This design was run with a modified .lib file in place of the original IHP SG13G2 PDK's. Gate delays, capacitances and power were changed (see the excerpt below), so these are not the results of the original IHP SG13G2. The PDK's .lef, .gds and wire RC files are unchanged.

## config.mk

```make
export PLATFORM = ihp-sg13g2
export DESIGN_NAME = fetch_stage_flat
export DESIGN_NICKNAME = d
export VERILOG_FILES = /design/src/rtl/fetch_if.sv /design/src/rtl/fetch_stage.sv /design/src/flat_wrapper.sv
export SDC_FILE = /design/constraint.sdc
export NUM_CORES = 1
export LEC_CHECK = 0
export BUFFER_PORTS_ARGS = -buffer_cell sg13g2_buf_2
export CORE_MARGIN = 30
export CORE_UTILIZATION = 48
export DETAILED_ROUTE_END_ITERATION = 8
export HOLD_SLACK_MARGIN = 0.15
export LIB_FILES = /design/modified/sg13g2_stdcell_typ_1p20V_25C.lib
export PLACE_DENSITY_LB_ADDON = 0.1
export SYNTH_ARGS = -nofsm -noshare
export SYNTH_HDL_FRONTEND = slang
export SYNTH_SLANG_ARGS = --single-unit
```

## constraint.sdc

```tcl
create_clock -name clk -period 1 [get_ports clk]
set_input_delay 0.15 -clock clk [delete_from_list [all_inputs] [get_ports clk]]
set_output_delay 0.15 -clock clk [all_outputs]
set_load 0.01 [all_outputs]
```

## src/rtl/fetch_if.sv

```systemverilog
// fetch_if: bundles the instruction-memory, decoder-feedback and IF/ID
// outputs of the fetch stage.
//   master : used by fetch_stage (drives imem_addr and the ID-slot fields)
//   slave  : used by the environment (memory, decoder, hazard unit)
// Signals:
//   imem_addr/imem_data/imem_rdy : instruction-memory port
//   stall, pc_sel, lr_we         : downstream hold and decoder feedback
//   Oi, brx, id_rd, id_imm       : decoded fields of the ID-slot instruction
//   id_pc, id_valid, lr, halted  : ID-slot address/valid, link reg, halt flag
interface fetch_if #(
  parameter int IW = 16,
  parameter int AW = 8
);
  logic [AW-1:0] imem_addr;
  logic [IW-1:0] imem_data;
  logic          imem_rdy;
  logic          stall;
  logic [1:0]    pc_sel;
  logic          lr_we;
  logic [3:0]    Oi;
  logic          brx;
  logic [2:0]    id_rd;
  logic [AW-1:0] id_imm;
  logic [AW-1:0] id_pc;
  logic          id_valid;
  logic [AW-1:0] lr;
  logic          halted;

  modport master (
    output imem_addr, Oi, brx, id_rd, id_imm, id_pc, id_valid, lr, halted,
    input  imem_data, imem_rdy, stall, pc_sel, lr_we
  );

  modport slave (
    input  imem_addr, Oi, brx, id_rd, id_imm, id_pc, id_valid, lr, halted,
    output imem_data, imem_rdy, stall, pc_sel, lr_we
  );
endinterface

```

## src/rtl/fetch_stage.sv

```systemverilog
// fetch_stage: instruction fetch plus IF/ID pipeline register.
// Holds PC, link register and instruction register; steers fetch from the
// decoder's pc_sel / lr_we feedback; handles imem wait states, stalls,
// redirect flush and HALT.
// Ports:
//   clk    : system clock, rising edge
//   rst_n  : asynchronous active-low reset
//   bus    : fetch_if.master (imem port, decoder feedback, ID-slot outputs)
//
// state | meaning
// BOOT  | first cycle after reset release, imem not sampled, PC held
// RUN   | normal fetch
// HALT  | HALT opcode reached, fetch frozen until reset
module fetch_stage #(
  parameter int         IW      = 16,
  parameter int         AW      = 8,
  parameter logic [3:0] NOP_OP  = 4'd0,
  parameter logic [3:0] HALT_OP = 4'd15
) (
  input logic      clk,
  input logic      rst_n,
  fetch_if.master  bus
);

  typedef enum logic [1:0] {BOOT, RUN, HALT} state_t;

  state_t        state_q, state_d;
  logic [AW-1:0] pc_q, pc_d;
  logic [AW-1:0] lr_q, lr_d;
  logic [IW-1:0] ir_q, ir_d;
  logic [AW-1:0] id_pc_q, id_pc_d;
  logic          id_valid_q, id_valid_d;
  logic          halted_q, halted_d;

  logic [3:0]    ir_op;
  logic [AW-1:0] ir_imm;

  assign ir_op  = ir_q[IW-1 -: 4];
  assign ir_imm = ir_q[AW-1:0];

  always_comb begin
    state_d    = state_q;
    pc_d       = pc_q;
    lr_d       = lr_q;
    ir_d       = ir_q;
    id_pc_d    = id_pc_q;
    id_valid_d = id_valid_q;
    halted_d   = halted_q;

    unique case (state_q)
      BOOT: state_d = RUN;

      RUN: begin
        if (!bus.stall) begin
          if (id_valid_q && ir_op == HALT_OP) begin
            state_d    = HALT;
            halted_d   = 1'b1;
            id_valid_d = 1'b0;
          end else begin
            // Link write shares the edge with any redirect; a pc_sel=0
            // redirect below reads lr_q, i.e. the value before this write.
            if (id_valid_q && bus.lr_we)
              lr_d = id_pc_q + 1'b1;

            if (id_valid_q && (bus.pc_sel == 2'd0 || bus.pc_sel == 2'd2)) begin
              pc_d       = (bus.pc_sel == 2'd0) ? lr_q : ir_imm;
              id_valid_d = 1'b0;  // squash the word fetched this cycle
            end else if (bus.imem_rdy) begin
              ir_d       = bus.imem_data;
              id_pc_d    = pc_q;
              id_valid_d = 1'b1;
              pc_d       = pc_q + 1'b1;
            end else begin
              id_valid_d = 1'b0;
            end
          end
        end
      end

      HALT: id_valid_d = 1'b0;

      default: state_d = BOOT;
    endcase
  end

  always_ff @(posedge clk or negedge rst_n) begin
    if (!rst_n) begin
      state_q    <= BOOT;
      pc_q       <= '0;
      lr_q       <= '0;
      ir_q       <= '0;
      id_pc_q    <= '0;
      id_valid_q <= 1'b0;
      halted_q   <= 1'b0;
    end else begin
      state_q    <= state_d;
      pc_q       <= pc_d;
      lr_q       <= lr_d;
      ir_q       <= ir_d;
      id_pc_q    <= id_pc_d;
      id_valid_q <= id_valid_d;
      halted_q   <= halted_d;
    end
  end

  assign bus.imem_addr = pc_q;
  assign bus.Oi        = id_valid_q ? ir_op : NOP_OP;
  assign bus.brx       = id_valid_q & ir_q[IW-5];
  assign bus.id_rd     = id_valid_q ? ir_q[IW-6 -: 3] : 3'd0;
  assign bus.id_imm    = id_valid_q ? ir_imm : '0;
  assign bus.id_pc     = id_pc_q;
  assign bus.id_valid  = id_valid_q;
  assign bus.lr        = lr_q;
  assign bus.halted    = halted_q;

endmodule
```

## src/flat_wrapper.sv

```systemverilog
// flat-port wrapper written by rule: the top's interface ports become plain ports
module fetch_stage_flat 
#(
  parameter int         IW      = 16,
  parameter int         AW      = 8,
  parameter logic [3:0] NOP_OP  = 4'd0,
  parameter logic [3:0] HALT_OP = 4'd15
)
  (clk, rst_n, bus_imem_addr, bus_Oi, bus_brx, bus_id_rd, bus_id_imm, bus_id_pc, bus_id_valid, bus_lr, bus_halted, bus_imem_data, bus_imem_rdy, bus_stall, bus_pc_sel, bus_lr_we);
  fetch_if #(.IW(IW), .AW(AW)) bus_i ();
  input logic clk;
  input logic rst_n;
  output wire logic [$bits(bus_i.imem_addr)-1:0] bus_imem_addr;
  output wire logic [$bits(bus_i.Oi)-1:0] bus_Oi;
  output wire logic [$bits(bus_i.brx)-1:0] bus_brx;
  output wire logic [$bits(bus_i.id_rd)-1:0] bus_id_rd;
  output wire logic [$bits(bus_i.id_imm)-1:0] bus_id_imm;
  output wire logic [$bits(bus_i.id_pc)-1:0] bus_id_pc;
  output wire logic [$bits(bus_i.id_valid)-1:0] bus_id_valid;
  output wire logic [$bits(bus_i.lr)-1:0] bus_lr;
  output wire logic [$bits(bus_i.halted)-1:0] bus_halted;
  input wire logic [$bits(bus_i.imem_data)-1:0] bus_imem_data;
  input wire logic [$bits(bus_i.imem_rdy)-1:0] bus_imem_rdy;
  input wire logic [$bits(bus_i.stall)-1:0] bus_stall;
  input wire logic [$bits(bus_i.pc_sel)-1:0] bus_pc_sel;
  input wire logic [$bits(bus_i.lr_we)-1:0] bus_lr_we;
  assign bus_imem_addr = bus_i.imem_addr;
  assign bus_Oi = bus_i.Oi;
  assign bus_brx = bus_i.brx;
  assign bus_id_rd = bus_i.id_rd;
  assign bus_id_imm = bus_i.id_imm;
  assign bus_id_pc = bus_i.id_pc;
  assign bus_id_valid = bus_i.id_valid;
  assign bus_lr = bus_i.lr;
  assign bus_halted = bus_i.halted;
  assign bus_i.imem_data = bus_imem_data;
  assign bus_i.imem_rdy = bus_imem_rdy;
  assign bus_i.stall = bus_stall;
  assign bus_i.pc_sel = bus_pc_sel;
  assign bus_i.lr_we = bus_lr_we;
  fetch_stage #(.IW(IW), .AW(AW), .NOP_OP(NOP_OP), .HALT_OP(HALT_OP)) u_core (.clk(clk), .rst_n(rst_n), .bus(bus_i));
endmodule
```

## ihp-sg13g2_excerpts/config.mk

```make
# From ihp-sg13g2/config.mk (excerpt)
# The design's config.mk overrides what is set with ?=.
export DONT_USE_CELLS += \
sg13g2_lgcp_1 \
sg13g2_sighold \
sg13g2_slgcp_1 \
sg13g2_dfrbp_2
export CORE_MARGIN ?= 17.5
export PLACE_DENSITY ?= 0.65
export MIN_ROUTING_LAYER    ?= Metal2
export MAX_ROUTING_LAYER    ?= Metal5
```

## ihp-sg13g2_excerpts/tech.lef

```lef
# From ihp-sg13g2/lef/sg13g2_tech.lef (excerpt)
LAYER Metal1
  TYPE ROUTING ;
  DIRECTION HORIZONTAL ;
  PITCH 0.42 ;
  WIDTH 0.16 ;
END Metal1
LAYER Metal2
  TYPE ROUTING ;
  DIRECTION VERTICAL ;
  PITCH 0.48 ;
  WIDTH 0.20 ;
END Metal2
LAYER Metal3
  TYPE ROUTING ;
  DIRECTION HORIZONTAL ;
  PITCH 0.42 ;
  WIDTH 0.20 ;
END Metal3
LAYER Metal4
  TYPE ROUTING ;
  DIRECTION VERTICAL ;
  PITCH 0.48 ;
  WIDTH 0.20 ;
END Metal4
LAYER Metal5
  TYPE ROUTING ;
  DIRECTION HORIZONTAL ;
  PITCH 0.42 ;
  WIDTH 0.20 ;
END Metal5
# From ihp-sg13g2/lef/sg13g2_stdcell.lef (excerpt)
SITE CoreSite
  CLASS CORE ;
  SIZE 0.48 BY 3.78 ;
END CoreSite
```

## ihp-sg13g2_excerpts/setRC.tcl

```tcl
# From ihp-sg13g2/setRC.tcl (excerpt)
# kohm/um and pF/um, for estimates until the routed wires are extracted.
set_layer_rc -layer Metal2 -resistance 2.53519E-03 -capacitance 1.69121E-04
set_layer_rc -layer Metal3 -resistance 1.54329E-03 -capacitance 1.82832E-04
set_layer_rc -layer Metal4 -resistance 6.31424E-04 -capacitance 1.66454E-04
set_layer_rc -layer Metal5 -resistance 6.84051E-04 -capacitance 8.57431E-05
set_wire_rc -signal -resistance 2.07259E-03 -capacitance 1.73072E-04
set_wire_rc -clock -resistance 2.48603E-03 -capacitance 1.44812E-04
```

## ihp-sg13g2_excerpts/modified/cells.lib

```liberty
/* modified .lib: these are not the original PDK's values */
/* An excerpt, not the whole library; the values are the modified ones that the flow read. It holds,
   for a selection of cell families, the type with the most total area after synthesis (run 1). Some
   cells of the worst setup path after synthesis (run 1) are included. Delay tables are given for
   some arcs of that path, cut to the rows and columns near its slews and loads. Where several
   tables fit an arc's edges, the slowest sets its delay; tables that set no delay on this path are
   left out. The other tables are samples, cut to their first index points. Everything else is left
   out. */
/* /design/modified/sg13g2_stdcell_typ_1p20V_25C.lib (modified) */
library (sg13g2_stdcell_typ_1p20V_25C) {
  delay_model : table_lookup;
  capacitive_load_unit (1,pf);
  leakage_power_unit : "1pW";
  time_unit : "1ns";
  voltage_unit : "1V";
  input_threshold_pct_fall : 50;
  input_threshold_pct_rise : 50;
  nom_voltage : 1.2;
  output_threshold_pct_fall : 50;
  output_threshold_pct_rise : 50;
  slew_lower_threshold_pct_fall : 20;
  slew_lower_threshold_pct_rise : 20;
  slew_upper_threshold_pct_fall : 80;
  slew_upper_threshold_pct_rise : 80;
  power_lut_template (POWER_7x7ds1) {
    variable_1 : input_transition_time;
    variable_2 : total_output_net_capacitance;
  }
  lu_table_template (TIMING_DELAY_7x7ds1) {
    variable_1 : input_net_transition;
    variable_2 : total_output_net_capacitance;
  }
  power_lut_template (passive_POWER_7x1ds1) {
    variable_1 : input_transition_time;
  }
  cell (sg13g2_a22oi_1) {
    area : 10.8486;
    cell_leakage_power : 63.8779;
    pin (Y) {
      direction : "output";
      function : "!((A1*A2)+(B1*B2))";
      max_capacitance : 0.3;
      timing () {
        related_pin : "A1";
        timing_sense : negative_unate;
        timing_type : combinational;
        cell_rise (TIMING_DELAY_7x7ds1) {
          index_1 ("0.0186, 0.0966, 0.174");
          index_2 ("0.001, 0.0234, 0.039");
          values ( \
            "0.0405565, 0.139162, 0.206806", \
            "0.061521, 0.164142, 0.232065", \
            "0.0739879, 0.184934, 0.253465" \
          );
        }
      }
    }
    pin (A1) {
      direction : "input";
      capacitance : 0.00313465;
    }
    pin (A2) {
      direction : "input";
      capacitance : 0.00312665;
    }
    pin (B1) {
      direction : "input";
      capacitance : 0.00306825;
    }
    pin (B2) {
      direction : "input";
      capacitance : 0.00304554;
    }
  }
  cell (sg13g2_and2_1) {
    area : 9.072;
    cell_leakage_power : 55.044;
    pin (X) {
      direction : "output";
      function : "(A*B)";
      max_capacitance : 0.3;
      timing () {
        related_pin : "A";
        timing_sense : positive_unate;
        timing_type : combinational;
        cell_rise (TIMING_DELAY_7x7ds1) {
          index_1 ("0.0186, 0.0966");
          index_2 ("0.001, 0.0234");
          values ( \
            "0.0510491, 0.104013", \
            "0.0758351, 0.129549" \
          );
        }
      }
      internal_power () {
        related_pin : "B";
        rise_power (POWER_7x7ds1) {
          index_1 ("0.0186, 0.0966, 0.174");
          index_2 ("0.001, 0.0234, 0.039");
          values ( \
            "0.00532401, 0.00559822, 0.00559982", \
            "0.00515604, 0.00540151, 0.00546714", \
            "0.00512544, 0.00533006, 0.00535374" \
          );
        }
      }
    }
    pin (A) {
      direction : "input";
      capacitance : 0.00165266;
    }
    pin (B) {
      direction : "input";
      capacitance : 0.00164848;
    }
  }
  cell (sg13g2_buf_1) {
    area : 7.2576;
    cell_leakage_power : 83.8409;
    pin (X) {
      direction : "output";
      function : "A";
      max_capacitance : 0.3;
    }
    pin (A) {
      direction : "input";
      capacitance : 0.00219549;
    }
  }
  cell (sg13g2_buf_4) {
    area : 14.5152;
    pin (X) {
      direction : "output";
      function : "A";
      max_capacitance : 1.2;
      timing () {
        related_pin : "A";
        timing_sense : positive_unate;
        timing_type : combinational;
        cell_rise (TIMING_DELAY_7x7ds1) {
          index_1 ("0.0186, 0.0966, 0.174");
          index_2 ("0.001, 0.0936");
          values ( \
            "0.0963733, 0.199202", \
            "0.153084, 0.257521", \
            "0.193214, 0.301014" \
          );
        }
      }
    }
    pin (A) {
      direction : "input";
      capacitance : 0.00359109;
    }
  }
  cell (sg13g2_buf_8) {
    area : 23.5872;
    pin (X) {
      direction : "output";
      function : "A";
      max_capacitance : 2.4;
      timing () {
        related_pin : "A";
        timing_sense : positive_unate;
        timing_type : combinational;
        cell_rise (TIMING_DELAY_7x7ds1) {
          index_1 ("0.0186, 0.0966, 0.174");
          index_2 ("0.001, 0.1872");
          values ( \
            "0.0759837, 0.175047", \
            "0.127403, 0.228065", \
            "0.160855, 0.264188" \
          );
        }
      }
    }
    pin (A) {
      direction : "input";
      capacitance : 0.00830881;
    }
  }
  cell (sg13g2_dfrbpq_1) {
    area : 48.9888;
    cell_leakage_power : 326.73;
    pin (Q) {
      direction : "output";
      function : "IQ";
      max_capacitance : 0.3;
      timing () {
        related_pin : "CLK";
        timing_sense : non_unate;
        timing_type : rising_edge;
        cell_rise (TIMING_DELAY_7x7ds1) {
          index_1 ("0.0186, 0.0966");
          index_2 ("0.001, 0.0234, 0.039");
          values ( \
            "0.118797, 0.168383, 0.201303", \
            "0.147351, 0.197374, 0.230382" \
          );
        }
      }
    }
    pin (CLK) {
      direction : "input";
      capacitance : 0.00210496;
      internal_power () {
        rise_power (passive_POWER_7x1ds1) {
          index_1 ("0.0186, 0.0966");
          values ( \
            "0.00596527, 0.00575667" \
          );
        }
      }
    }
    pin (D) {
      direction : "input";
      capacitance : 0.00107891;
    }
    pin (RESET_B) {
      direction : "input";
      capacitance : 0.00386586;
    }
    ff (IQ,IQN) {
      clear : "RESET_B'";
      clocked_on : "CLK";
      next_state : "D";
    }
  }
  cell (sg13g2_inv_1) {
    area : 5.4432;
    cell_leakage_power : 45.3623;
    pin (Y) {
      direction : "output";
      function : "!(A)";
      max_capacitance : 0.3;
      timing () {
        related_pin : "A";
        timing_sense : negative_unate;
        timing_type : combinational;
        cell_rise (TIMING_DELAY_7x7ds1) {
          index_1 ("0.0186, 0.0966, 0.174");
          index_2 ("0.001, 0.0234, 0.039");
          values ( \
            "0.0176856, 0.0730113, 0.110198", \
            "0.0342567, 0.109546, 0.148214", \
            "0.042535, 0.138486, 0.181664" \
          );
        }
      }
    }
    pin (A) {
      direction : "input";
      capacitance : 0.00206456;
    }
  }
  cell (sg13g2_mux2_1) {
    area : 18.144;
    cell_leakage_power : 152.73;
    pin (X) {
      direction : "output";
      function : "(!S*A0)+(S*A1)";
      max_capacitance : 0.3;
      timing () {
        related_pin : "S";
        timing_sense : negative_unate;
        timing_type : combinational;
        when : "(A0 * !A1)";
        cell_fall (TIMING_DELAY_7x7ds1) {
          index_1 ("0.0186, 0.0966");
          index_2 ("0.001, 0.0234, 0.039");
          values ( \
            "0.163556, 0.241527, 0.284157", \
            "0.202951, 0.280836, 0.32361" \
          );
        }
      }
      internal_power () {
        related_pin : "S";
        rise_power (POWER_7x7ds1) {
          index_1 ("0.0186, 0.0966");
          index_2 ("0.001, 0.0234, 0.039");
          values ( \
            "0.0056276, 0.00586357, 0.00588062", \
            "0.00557097, 0.00579497, 0.00583118" \
          );
        }
      }
    }
    pin (A0) {
      direction : "input";
      capacitance : 0.0025303;
    }
    pin (A1) {
      direction : "input";
      capacitance : 0.002625;
    }
    pin (S) {
      direction : "input";
      capacitance : 0.00459578;
    }
  }
  cell (sg13g2_nand4_1) {
    area : 10.8864;
    cell_leakage_power : 40.2916;
    pin (Y) {
      direction : "output";
      function : "!(A*B*C*D)";
      max_capacitance : 0.3;
      timing () {
        related_pin : "D";
        timing_sense : negative_unate;
        timing_type : combinational;
        cell_fall (TIMING_DELAY_7x7ds1) {
          index_1 ("0.0186, 0.0966");
          index_2 ("0.001, 0.0234");
          values ( \
            "0.0887632, 0.279152", \
            "0.11641, 0.310284" \
          );
        }
      }
    }
    pin (A) {
      direction : "input";
      capacitance : 0.00241167;
    }
    pin (B) {
      direction : "input";
      capacitance : 0.00252869;
    }
    pin (C) {
      direction : "input";
      capacitance : 0.00254442;
    }
    pin (D) {
      direction : "input";
      capacitance : 0.00251945;
    }
  }
  cell (sg13g2_nor2b_2) {
    area : 12.7008;
    cell_leakage_power : 131.419;
    pin (Y) {
      direction : "output";
      function : "!(A+!B_N)";
      max_capacitance : 0.6;
      timing () {
        related_pin : "A";
        timing_sense : negative_unate;
        timing_type : combinational;
        cell_rise (TIMING_DELAY_7x7ds1) {
          index_1 ("0.0186, 0.0966, 0.174");
          index_2 ("0.001, 0.0468, 0.078");
          values ( \
            "0.0362518, 0.196963, 0.303369", \
            "0.0605403, 0.238647, 0.345217", \
            "0.0728098, 0.27827, 0.38636" \
          );
        }
      }
    }
    pin (A) {
      direction : "input";
      capacitance : 0.00380001;
    }
    pin (B_N) {
      direction : "input";
      capacitance : 0.00179591;
    }
  }
  cell (sg13g2_o21ai_1) {
    area : 9.072;
    cell_leakage_power : 67.1192;
    pin (Y) {
      direction : "output";
      function : "!((A1+A2)*B1)";
      max_capacitance : 0.3;
      timing () {
        related_pin : "A1";
        timing_sense : negative_unate;
        timing_type : combinational;
        cell_rise (TIMING_DELAY_7x7ds1) {
          index_1 ("0.0186, 0.0966");
          index_2 ("0.001, 0.0234, 0.039");
          values ( \
            "0.0634994, 0.212446, 0.314435", \
            "0.0905809, 0.24323, 0.345488" \
          );
        }
      }
    }
    pin (A1) {
      direction : "input";
      capacitance : 0.00262981;
    }
    pin (A2) {
      direction : "input";
      capacitance : 0.00260567;
    }
    pin (B1) {
      direction : "input";
      capacitance : 0.00250351;
    }
  }
  cell (sg13g2_or4_1) {
    area : 14.5152;
    cell_leakage_power : 83.153;
    pin (X) {
      direction : "output";
      function : "(A+B+C+D)";
      max_capacitance : 0.3;
      timing () {
        related_pin : "A";
        timing_sense : positive_unate;
        timing_type : combinational;
        cell_rise (TIMING_DELAY_7x7ds1) {
          index_1 ("0.0186, 0.0966, 0.174");
          index_2 ("0.001, 0.0234");
          values ( \
            "0.055391, 0.112497", \
            "0.0907166, 0.147697", \
            "0.115127, 0.17312" \
          );
        }
      }
    }
    pin (A) {
      direction : "input";
      capacitance : 0.00219967;
    }
    pin (B) {
      direction : "input";
      capacitance : 0.00212258;
    }
    pin (C) {
      direction : "input";
      capacitance : 0.00209473;
    }
    pin (D) {
      direction : "input";
      capacitance : 0.00202495;
    }
  }
  cell (sg13g2_xnor2_1) {
    area : 14.5152;
    cell_leakage_power : 74.0115;
    pin (Y) {
      direction : "output";
      function : "!(A^B)";
      max_capacitance : 0.3;
      timing () {
        related_pin : "A";
        timing_sense : non_unate;
        timing_type : combinational;
        cell_rise (TIMING_DELAY_7x7ds1) {
          index_1 ("0.0186, 0.0966");
          index_2 ("0.001, 0.0234");
          values ( \
            "0.0652753, 0.223698", \
            "0.0983254, 0.2623" \
          );
        }
      }
    }
    pin (A) {
      direction : "input";
      capacitance : 0.00483474;
    }
    pin (B) {
      direction : "input";
      capacitance : 0.00437595;
    }
  }
}
```

# results with the modified .lib
# == Use of the excerpt's cells after synthesis (run 1) ==
# synth_cell_usage
lib_cell,n,area_um2
dfrbpq_1,44,2155.5
mux2_1,40,725.8
and2_1,17,154.2
nand4_1,14,152.4
o21ai_1,12,108.9
buf_1,11,79.8
a22oi_1,7,75.9
xnor2_1,5,72.6
buf_8,2,47.2
inv_1,8,43.5
nor2b_2,2,25.4
buf_4,1,14.5
or4_1,1,14.5
types not in the excerpt (10),38,377.4
total,202,4047.7

# == Cell delays on the worst setup path before layout (run 1) ==
# Ideal clock, no wire load.
# synth_launch
path_kind,reg-to-reg
launch_clock_arrival_ns,0.0000
# synth_arcs
lib_cell,arc,edges,input_slew_ns,load_pF,cell_delay_ns,out_arrival_ns
dfrbpq_1,CLK->Q,rise->rise,0.0000,0.0139,0.1404,0.1404
and2_1,A->X,rise->rise,0.0506,0.0143,0.0928,0.2332
nand4_1,D->Y,rise->fall,0.0543,0.0087,0.1676,0.4009
nand4_1,C->Y,fall->rise,0.1421,0.0037,0.0920,0.4929
buf_4,A->X,rise->rise,0.0650,0.0401,0.1739,0.6668
buf_8,A->X,rise->rise,0.0783,0.0464,0.1398,0.8066
mux2_1,S->X,rise->fall,0.0526,0.0011,0.1810,0.9876
# synth_capture
arrival_ns,0.9876
t_required_ns,0.9060
setup_slack_ns,-0.0816

# results with the modified .lib
==> results of run 1 <==
-- placed cells by master, fill, tap and decap left out, drive strengths merged --
master	netlist	final
and4	3	3
a22oi	7	7
nand3	9	9
dfrbpq	44	44
or4	1	1
inv	8	8
nor2	1	1
and2	17	17
xor2	2	2
buf	14	125
mux2	40	40
and3	3	3
nand4	14	14
a21oi	1	1
nor2b	3	3
nand2	8	8
dlygate4sd3	0	17
nand2b	7	7
a21o	3	3
o21ai	12	12
xnor2	5	5
-- cells in the mapped netlist, drive strengths merged --
library cell / number
nand2b: 7
nand4: 14
a21oi: 1
and3: 3
xnor2: 5
mux2: 40
dfrbpq: 44
a21o: 3
xor2: 2
o21ai: 12
buf: 14
nand3: 9
nor2b: 3
a22oi: 7
nor2: 1
and4: 3
or4: 1
nand2: 8
and2: 17
inv: 8
-- final cells by class --
cell class	count	area, um2	area share, %
sequential	44	2160	37.6
inverter	8	43.5	0.759
multi-input combinational	136	1710	29.9
clock buffer	13	160	2.78
timing repair buffer	129	1660	29.0
-- stage by stage --
stage,std cells,worst slack (ns),instance area (um2)
global placement,299,-0.168,4980
detailed placement,299,-0.184,4980
floorplan,202,-0.0567,4050
global route,330,-0.194,5740
CTS,332,-0.160,5660
finish,330,-0.154,5740
-- registers in the layout, indices dropped and copies added, names as in the netlist --
signal	cells
u_core.bus.lr	8
u_core.bus.id_pc	8
u_core.ir_q	16
u_core.bus.halted	1
u_core.state_q	2
u_core.bus.imem_addr	8
u_core.bus.id_valid	1
-- routing by layer --
layer / track usage [%] / vias up
Metal1: - / 1008
Metal2: 14.3 / 856
Metal3: 8.30 / 16
Metal4: 0 / 0
Metal5: 0 / -
-- final timing paths --
kind	start	endpoint	slack, ns	depth (start not counted)
worst min register to register	u_core.state_q[1]	u_core.state_q[0]	0.20	1
worst max register to register	u_core.state_q[0]	u_core.ir_q[4]	-0.15	6
worst min-delay path	bus_stall	u_core.state_q[0]	0.13	4
worst max-delay path	u_core.state_q[0]	u_core.ir_q[4]	-0.15	6
min in group asynchronous	rst_n	u_core.ir_q[15]	0.59	2
max in group asynchronous	rst_n	u_core.bus.id_pc[3]	0.09	3
-- timing repair --
item | CTS | global route
setup buffers | 4 | 3
endpoints found under the setup margin | 59 | 60
pin swaps | 6 | 2
hold endpoints to repair | 21 | 1
gates resized for setup | 23 | 14
-- power by group --
group / switching (mW) / total [mW] / internal [mW]
Sequential: 0.354 / 2.09 / 1.74
Combinational: 0.837 / 1.74 / 0.903
Clock: 0.338 / 0.640 / 0.301
-- worst max-delay path, stage by stage (launching register included) --
cell and delay [ns]:
dfrbpq_2 0.15, nor2b_2 0.12, nor2b_2 0.16, nand4_1 0.15
buf_4 0.20, buf_16 0.13, mux2_1 0.15
-- kinds of logic (layout without fill, tap and decap cells) --
| kind of cell | Yosys count | after routing | share of synthesized area [%] |
|---|---|---|---|
| XOR/XNOR | 7 | 7 | 2.51 |
| multiplexers | 40 | 40 | 17.9 |
| flip-flops | 44 | 44 | 53.3 |
| AND/OR/NAND/NOR | 66 | 66 | 16.0 |
| buffers and inverters | 22 | 150 | 4.57 |
| AO/OA/AOI/OAI | 23 | 23 | 5.73 |
==> results.sh, run 1 <==
export IMPL_status="finished, violations left"
export IMPL_violations="negative setup slack"
export IMPL_syn_to_final_growth_pct=41.8
export IMPL_hold_buffers=17
export IMPL_syn_nets=225
export IMPL_cts_tree="done"
export IMPL_cts_htree_levels=3
export IMPL_initial_core_util_pct=48.9
export IMPL_timing_final_hold_violations=0
export IMPL_fin_util_pct=69.4
export IMPL_final_nets=351
export IMPL_grt_setup_unrepaired="true"
export IMPL_core_um2=8270
export IMPL_grt_max_degree=9
export IMPL_dr_wl_metal4_um=61
export IMPL_synth_area_leaders="dfrbpq_1 (53%), mux2_1 (18%), and2_1 (3.8%)"
export IMPL_syn_instance_count=202
export IMPL_period_share_pct=115
export IMPL_fillers=392
export IMPL_crit_fanout=8
export IMPL_synth_top_cell_area_share_pct=53.3
export IMPL_drc=0
export IMPL_yosysWarnings=1
export IMPL_setup_violations=55
export IMPL_drive_above_1_share_pct=30.9
export IMPL_syn_area_um2=4050
export IMPL_min_period_ns=1.15
export IMPL_worstSetupEndpointType="register"
export IMPL_drtIter0Drc=90
export IMPL_antenna_found_initial=0
export IMPL_wl_per_cell_um=28.3
export IMPL_clock_path_buffers=2
export IMPL_worst_slack_ns=-0.154
export IMPL_top_layer_used="Metal4"
export IMPL_fin_total_pwr_mw=4.47
export IMPL_vias=1880
export IMPL_tap_cells=0
export IMPL_fp_dieH_um=152
export IMPL_port_buffers=64
export IMPL_pwr_density_cell_nw_per_um2=779
export IMPL_startpoint_type="register"
export IMPL_cts_buffers=9
export IMPL_drt_wl_total_mm=9.33
export IMPL_die_w_um=152
export IMPL_maxSlewViolCount=0
export IMPL_synth_seq_cells=44
export IMPL_worst_pin_slew_ns=0.227
export IMPL_wl_metal2_mm=5.37
export IMPL_synth_seq_area_share_pct=53.3
export IMPL_clock_sinks=44
export IMPL_fp_row_count=24
export IMPL_crit_type="register to register"
export IMPL_ios=65
export IMPL_gp_congestion=0.516
export IMPL_grt_use_total_pct=5.47
export IMPL_clkLatencyLatePin_ns=0.33
export IMPL_grt_pass1_wl_mm=13.8
export IMPL_slew_headroom_pct=91.0
export IMPL_cp_data_required_time_ns=1.24
export IMPL_holdWs_ns=0.134
export IMPL_skew_ns=0.00907
export IMPL_yosysTopAreaCell="dfrbpq_1"
export IMPL_cts_root_buf="buf_4"
export IMPL_final_setup_tns_ns=-3.93
export IMPL_drv_fanout=0
export IMPL_first_pass_iters=4
export IMPL_leakagePower_nw=111
export IMPL_synth_cell_type_count=23
export IMPL_diodes=0
export IMPL_grt_overflow=0
export IMPL_grt_pass1_vias=1955
export IMPL_min_path_type="input pin to register"
export IMPL_ant_nets=0
export IMPL_drv_cap=0
export IMPL_crit_arrival_ns=1.39
export IMPL_metal3RoutedLength_mm=3.90
export IMPL_clk_pin_slew_ns=0.06
export IMPL_drt_vias_per_instance=5.70
export IMPL_dp_hpwl_mm=7.14
export IMPL_postSynthAreaPerCell_um2=20.0
export IMPL_vdd_drop_max_mv=6.94
export IMPL_max_freq_mhz=867
export IMPL_die_area_um2=23100
No activity file was read; power rests on OpenSTA's default activity.
==> run 2, diff against run 1 <==
--- a/config.mk
+++ b/config.mk
@@ -6,6 +6,8 @@
 export NUM_CORES = 1
 export LEC_CHECK = 0
 export BUFFER_PORTS_ARGS = -buffer_cell sg13g2_buf_2
+export CAP_MARGIN = 25
+export CORE_ASPECT_RATIO = 1.5
 export CORE_MARGIN = 30
 export CORE_UTILIZATION = 48
 export DETAILED_ROUTE_END_ITERATION = 8
# results with the modified .lib
==> results.sh, run 2 (synthesis results as in run 1) <==
export IMPL_pwr_density_cell_nw_per_um2=785
export IMPL_wl_metal2_mm=5.65
export IMPL_vdd_drop_max_mv=6.02
export IMPL_clock_sinks=44
export IMPL_cp_data_required_time_ns=1.24
export IMPL_core_um2=8160
export IMPL_cts_tree="done"
export IMPL_drv_fanout=0
export IMPL_syn_to_final_growth_pct=41.9
export IMPL_cts_buffers=9
export IMPL_gp_congestion=0.540
export IMPL_crit_fanout=5
export IMPL_grt_pass1_vias=1964
export IMPL_tap_cells=0
export IMPL_drtIter0Drc=86
export IMPL_p_int_mw=2.96
export IMPL_setup_violations=52
export IMPL_period_share_pct=111
export IMPL_drt_wl_total_mm=9.52
export IMPL_holdWs_ns=0.131
export IMPL_cts_root_buf="buf_4"
export IMPL_dr_wl_metal4_um=126
export IMPL_port_buffers=64
export IMPL_slew_headroom_pct=91.8
export IMPL_crit_arrival_ns=1.35
export IMPL_timing_final_hold_violations=0
export IMPL_cts_htree_levels=3
export IMPL_power_frac_comb_pct=39.1
export IMPL_min_period_ns=1.11
export IMPL_hold_depth=4
export IMPL_hold_start="bus_stall"
export IMPL_final_setup_tns_ns=-3.95
export IMPL_fp_row_count=29
export IMPL_antenna_found_initial=0
export IMPL_initial_core_util_pct=49.6
export IMPL_final_nets=351
export IMPL_wl_per_cell_um=28.9
export IMPL_crit_type="register to register"
export IMPL_pwr_share_seq_pct=46.9
export IMPL_regMostFlops="u_core.ir_q"
export IMPL_place_area_um2=4890
export IMPL_drc=0
export IMPL_diodes=0
export IMPL_fin_total_pwr_mw=4.51
export IMPL_r2r_start="u_core.bus.id_valid"
export IMPL_timing_rr_end="u_core.ir_q[15]"
export IMPL_startpoint_type="register"
export IMPL_drt_vias_per_instance=5.60
export IMPL_status="finished, violations left"
export IMPL_worst_slack_ns=-0.115
export IMPL_grt_pass1_wl_mm=14.2
export IMPL_grt_setup_unrepaired="true"
export IMPL_ios=65
export IMPL_worst_pin_slew_ns=0.205
export IMPL_grt_overflow=0
export IMPL_die_w_um=135
export IMPL_worstSetupEndpointType="register"
export IMPL_clk_pin_slew_ns=0.06
export IMPL_fin_util_pct=70.4
export IMPL_grt_use_total_pct=5.75
export IMPL_drv_cap=0
export IMPL_dp_hpwl_mm=7.26
export IMPL_largest_reg_flops=16
export IMPL_leakagePower_nw=108
export IMPL_dpl_cell_count=295
export IMPL_skew_ns=0.00489
export IMPL_metal3RoutedLength_mm=3.74
export IMPL_hold_buffers=18
export IMPL_max_freq_mhz=897
export IMPL_die_area_um2=23300
export IMPL_p_clk_share_pct=14.0
export IMPL_hold_end="u_core.state_q[0]"
export IMPL_post_place_ws_ns=-0.152
export IMPL_ant_nets=0
export IMPL_worstRegToRegCells=6
export IMPL_violations="negative setup slack"
export IMPL_clock_path_buffers=2
export IMPL_first_pass_iters=4
export IMPL_fp_dieH_um=172
export IMPL_clkLatencyLatePin_ns=0.32
export IMPL_drive_above_1_share_pct=30.9
export IMPL_min_path_type="input pin to register"
export IMPL_final_cells=330
export IMPL_p_switching_mw=1.55
export IMPL_r2r_slack_ns=-0.11
export IMPL_layout_common_cells="buf_2 (66), dfrbpq_1 (43), mux2_1 (40)"
export IMPL_grt_max_degree=9
export IMPL_vias=1848
export IMPL_p_sw_share_pct=34.4
export IMPL_maxSlewViolCount=0
export IMPL_fin_area_um2=5740
export IMPL_layout_commonest_cell="buf_2"
run 2: cell count changes in the layout (fill, tap and decap cells not counted), sizes merged:
cell | previous run | this run
buf | 125 | 124
dlygate4sd3 | 17 | 18
run 2: area by class of cell:
type,count,area [um2]
Sequential cell,44,2160
Multi-Input combinational cell,136,1710
Inverter,8,43.5
Fill cell,369,2410
Clock buffer,13,160
Timing Repair Buffer,129,1680
run 2: critical path, cell delays in order, from the launching register on:
cell and delay (ns):
dfrbpq_2 0.15, and2_1 0.07, nand4_1 0.15, nand4_1 0.10, buf_4 0.19, buf_4 0.17, mux2_1 0.19
run 2: worst max-delay path by stage:
stage	from	to	slack, ns
after floorplan	u_core.bus.id_valid	u_core.bus.id_pc[4]	-0.06
after global placement	bus_stall	u_core.bus.id_pc[0]	-0.14
after detailed placement	bus_stall	u_core.bus.id_pc[0]	-0.15
after CTS	u_core.bus.id_valid	bus_id_imm[5]	-0.12
after global routing	u_core.state_q[0]	u_core.ir_q[3]	-0.20
final	u_core.bus.id_valid	u_core.ir_q[15]	-0.11
run 2: what timing repair did:
action | CTS | global route
endpoints found under the setup margin | 54 | 60
endpoints found under the hold margin | 22 | 1
setup buffers | 4 | 1
gates resized for setup | 20 | 14
pin swaps | 3 | 6
run 2: power groups by stage:
stage	combinational (mW)	sequential (mW)	clock, mW
3_3_place_gp	1.55	2.11	0
2_1_floorplan	0.686	2.13	0
5_1_grt	1.96	2.19	0.709
3_5_place_dp	1.57	2.12	0
4_1_cts	1.70	2.12	0.653
6_report	1.77	2.11	0.632
run 2: per-layer routing:
layer	up-vias	share of wire, %	global-route usage, %
Metal4	0	1.3	0.0400
Metal2	810	59	15.9
Metal3	26	39	7.97
Metal5	-	0	0
Metal1	1012	-	-
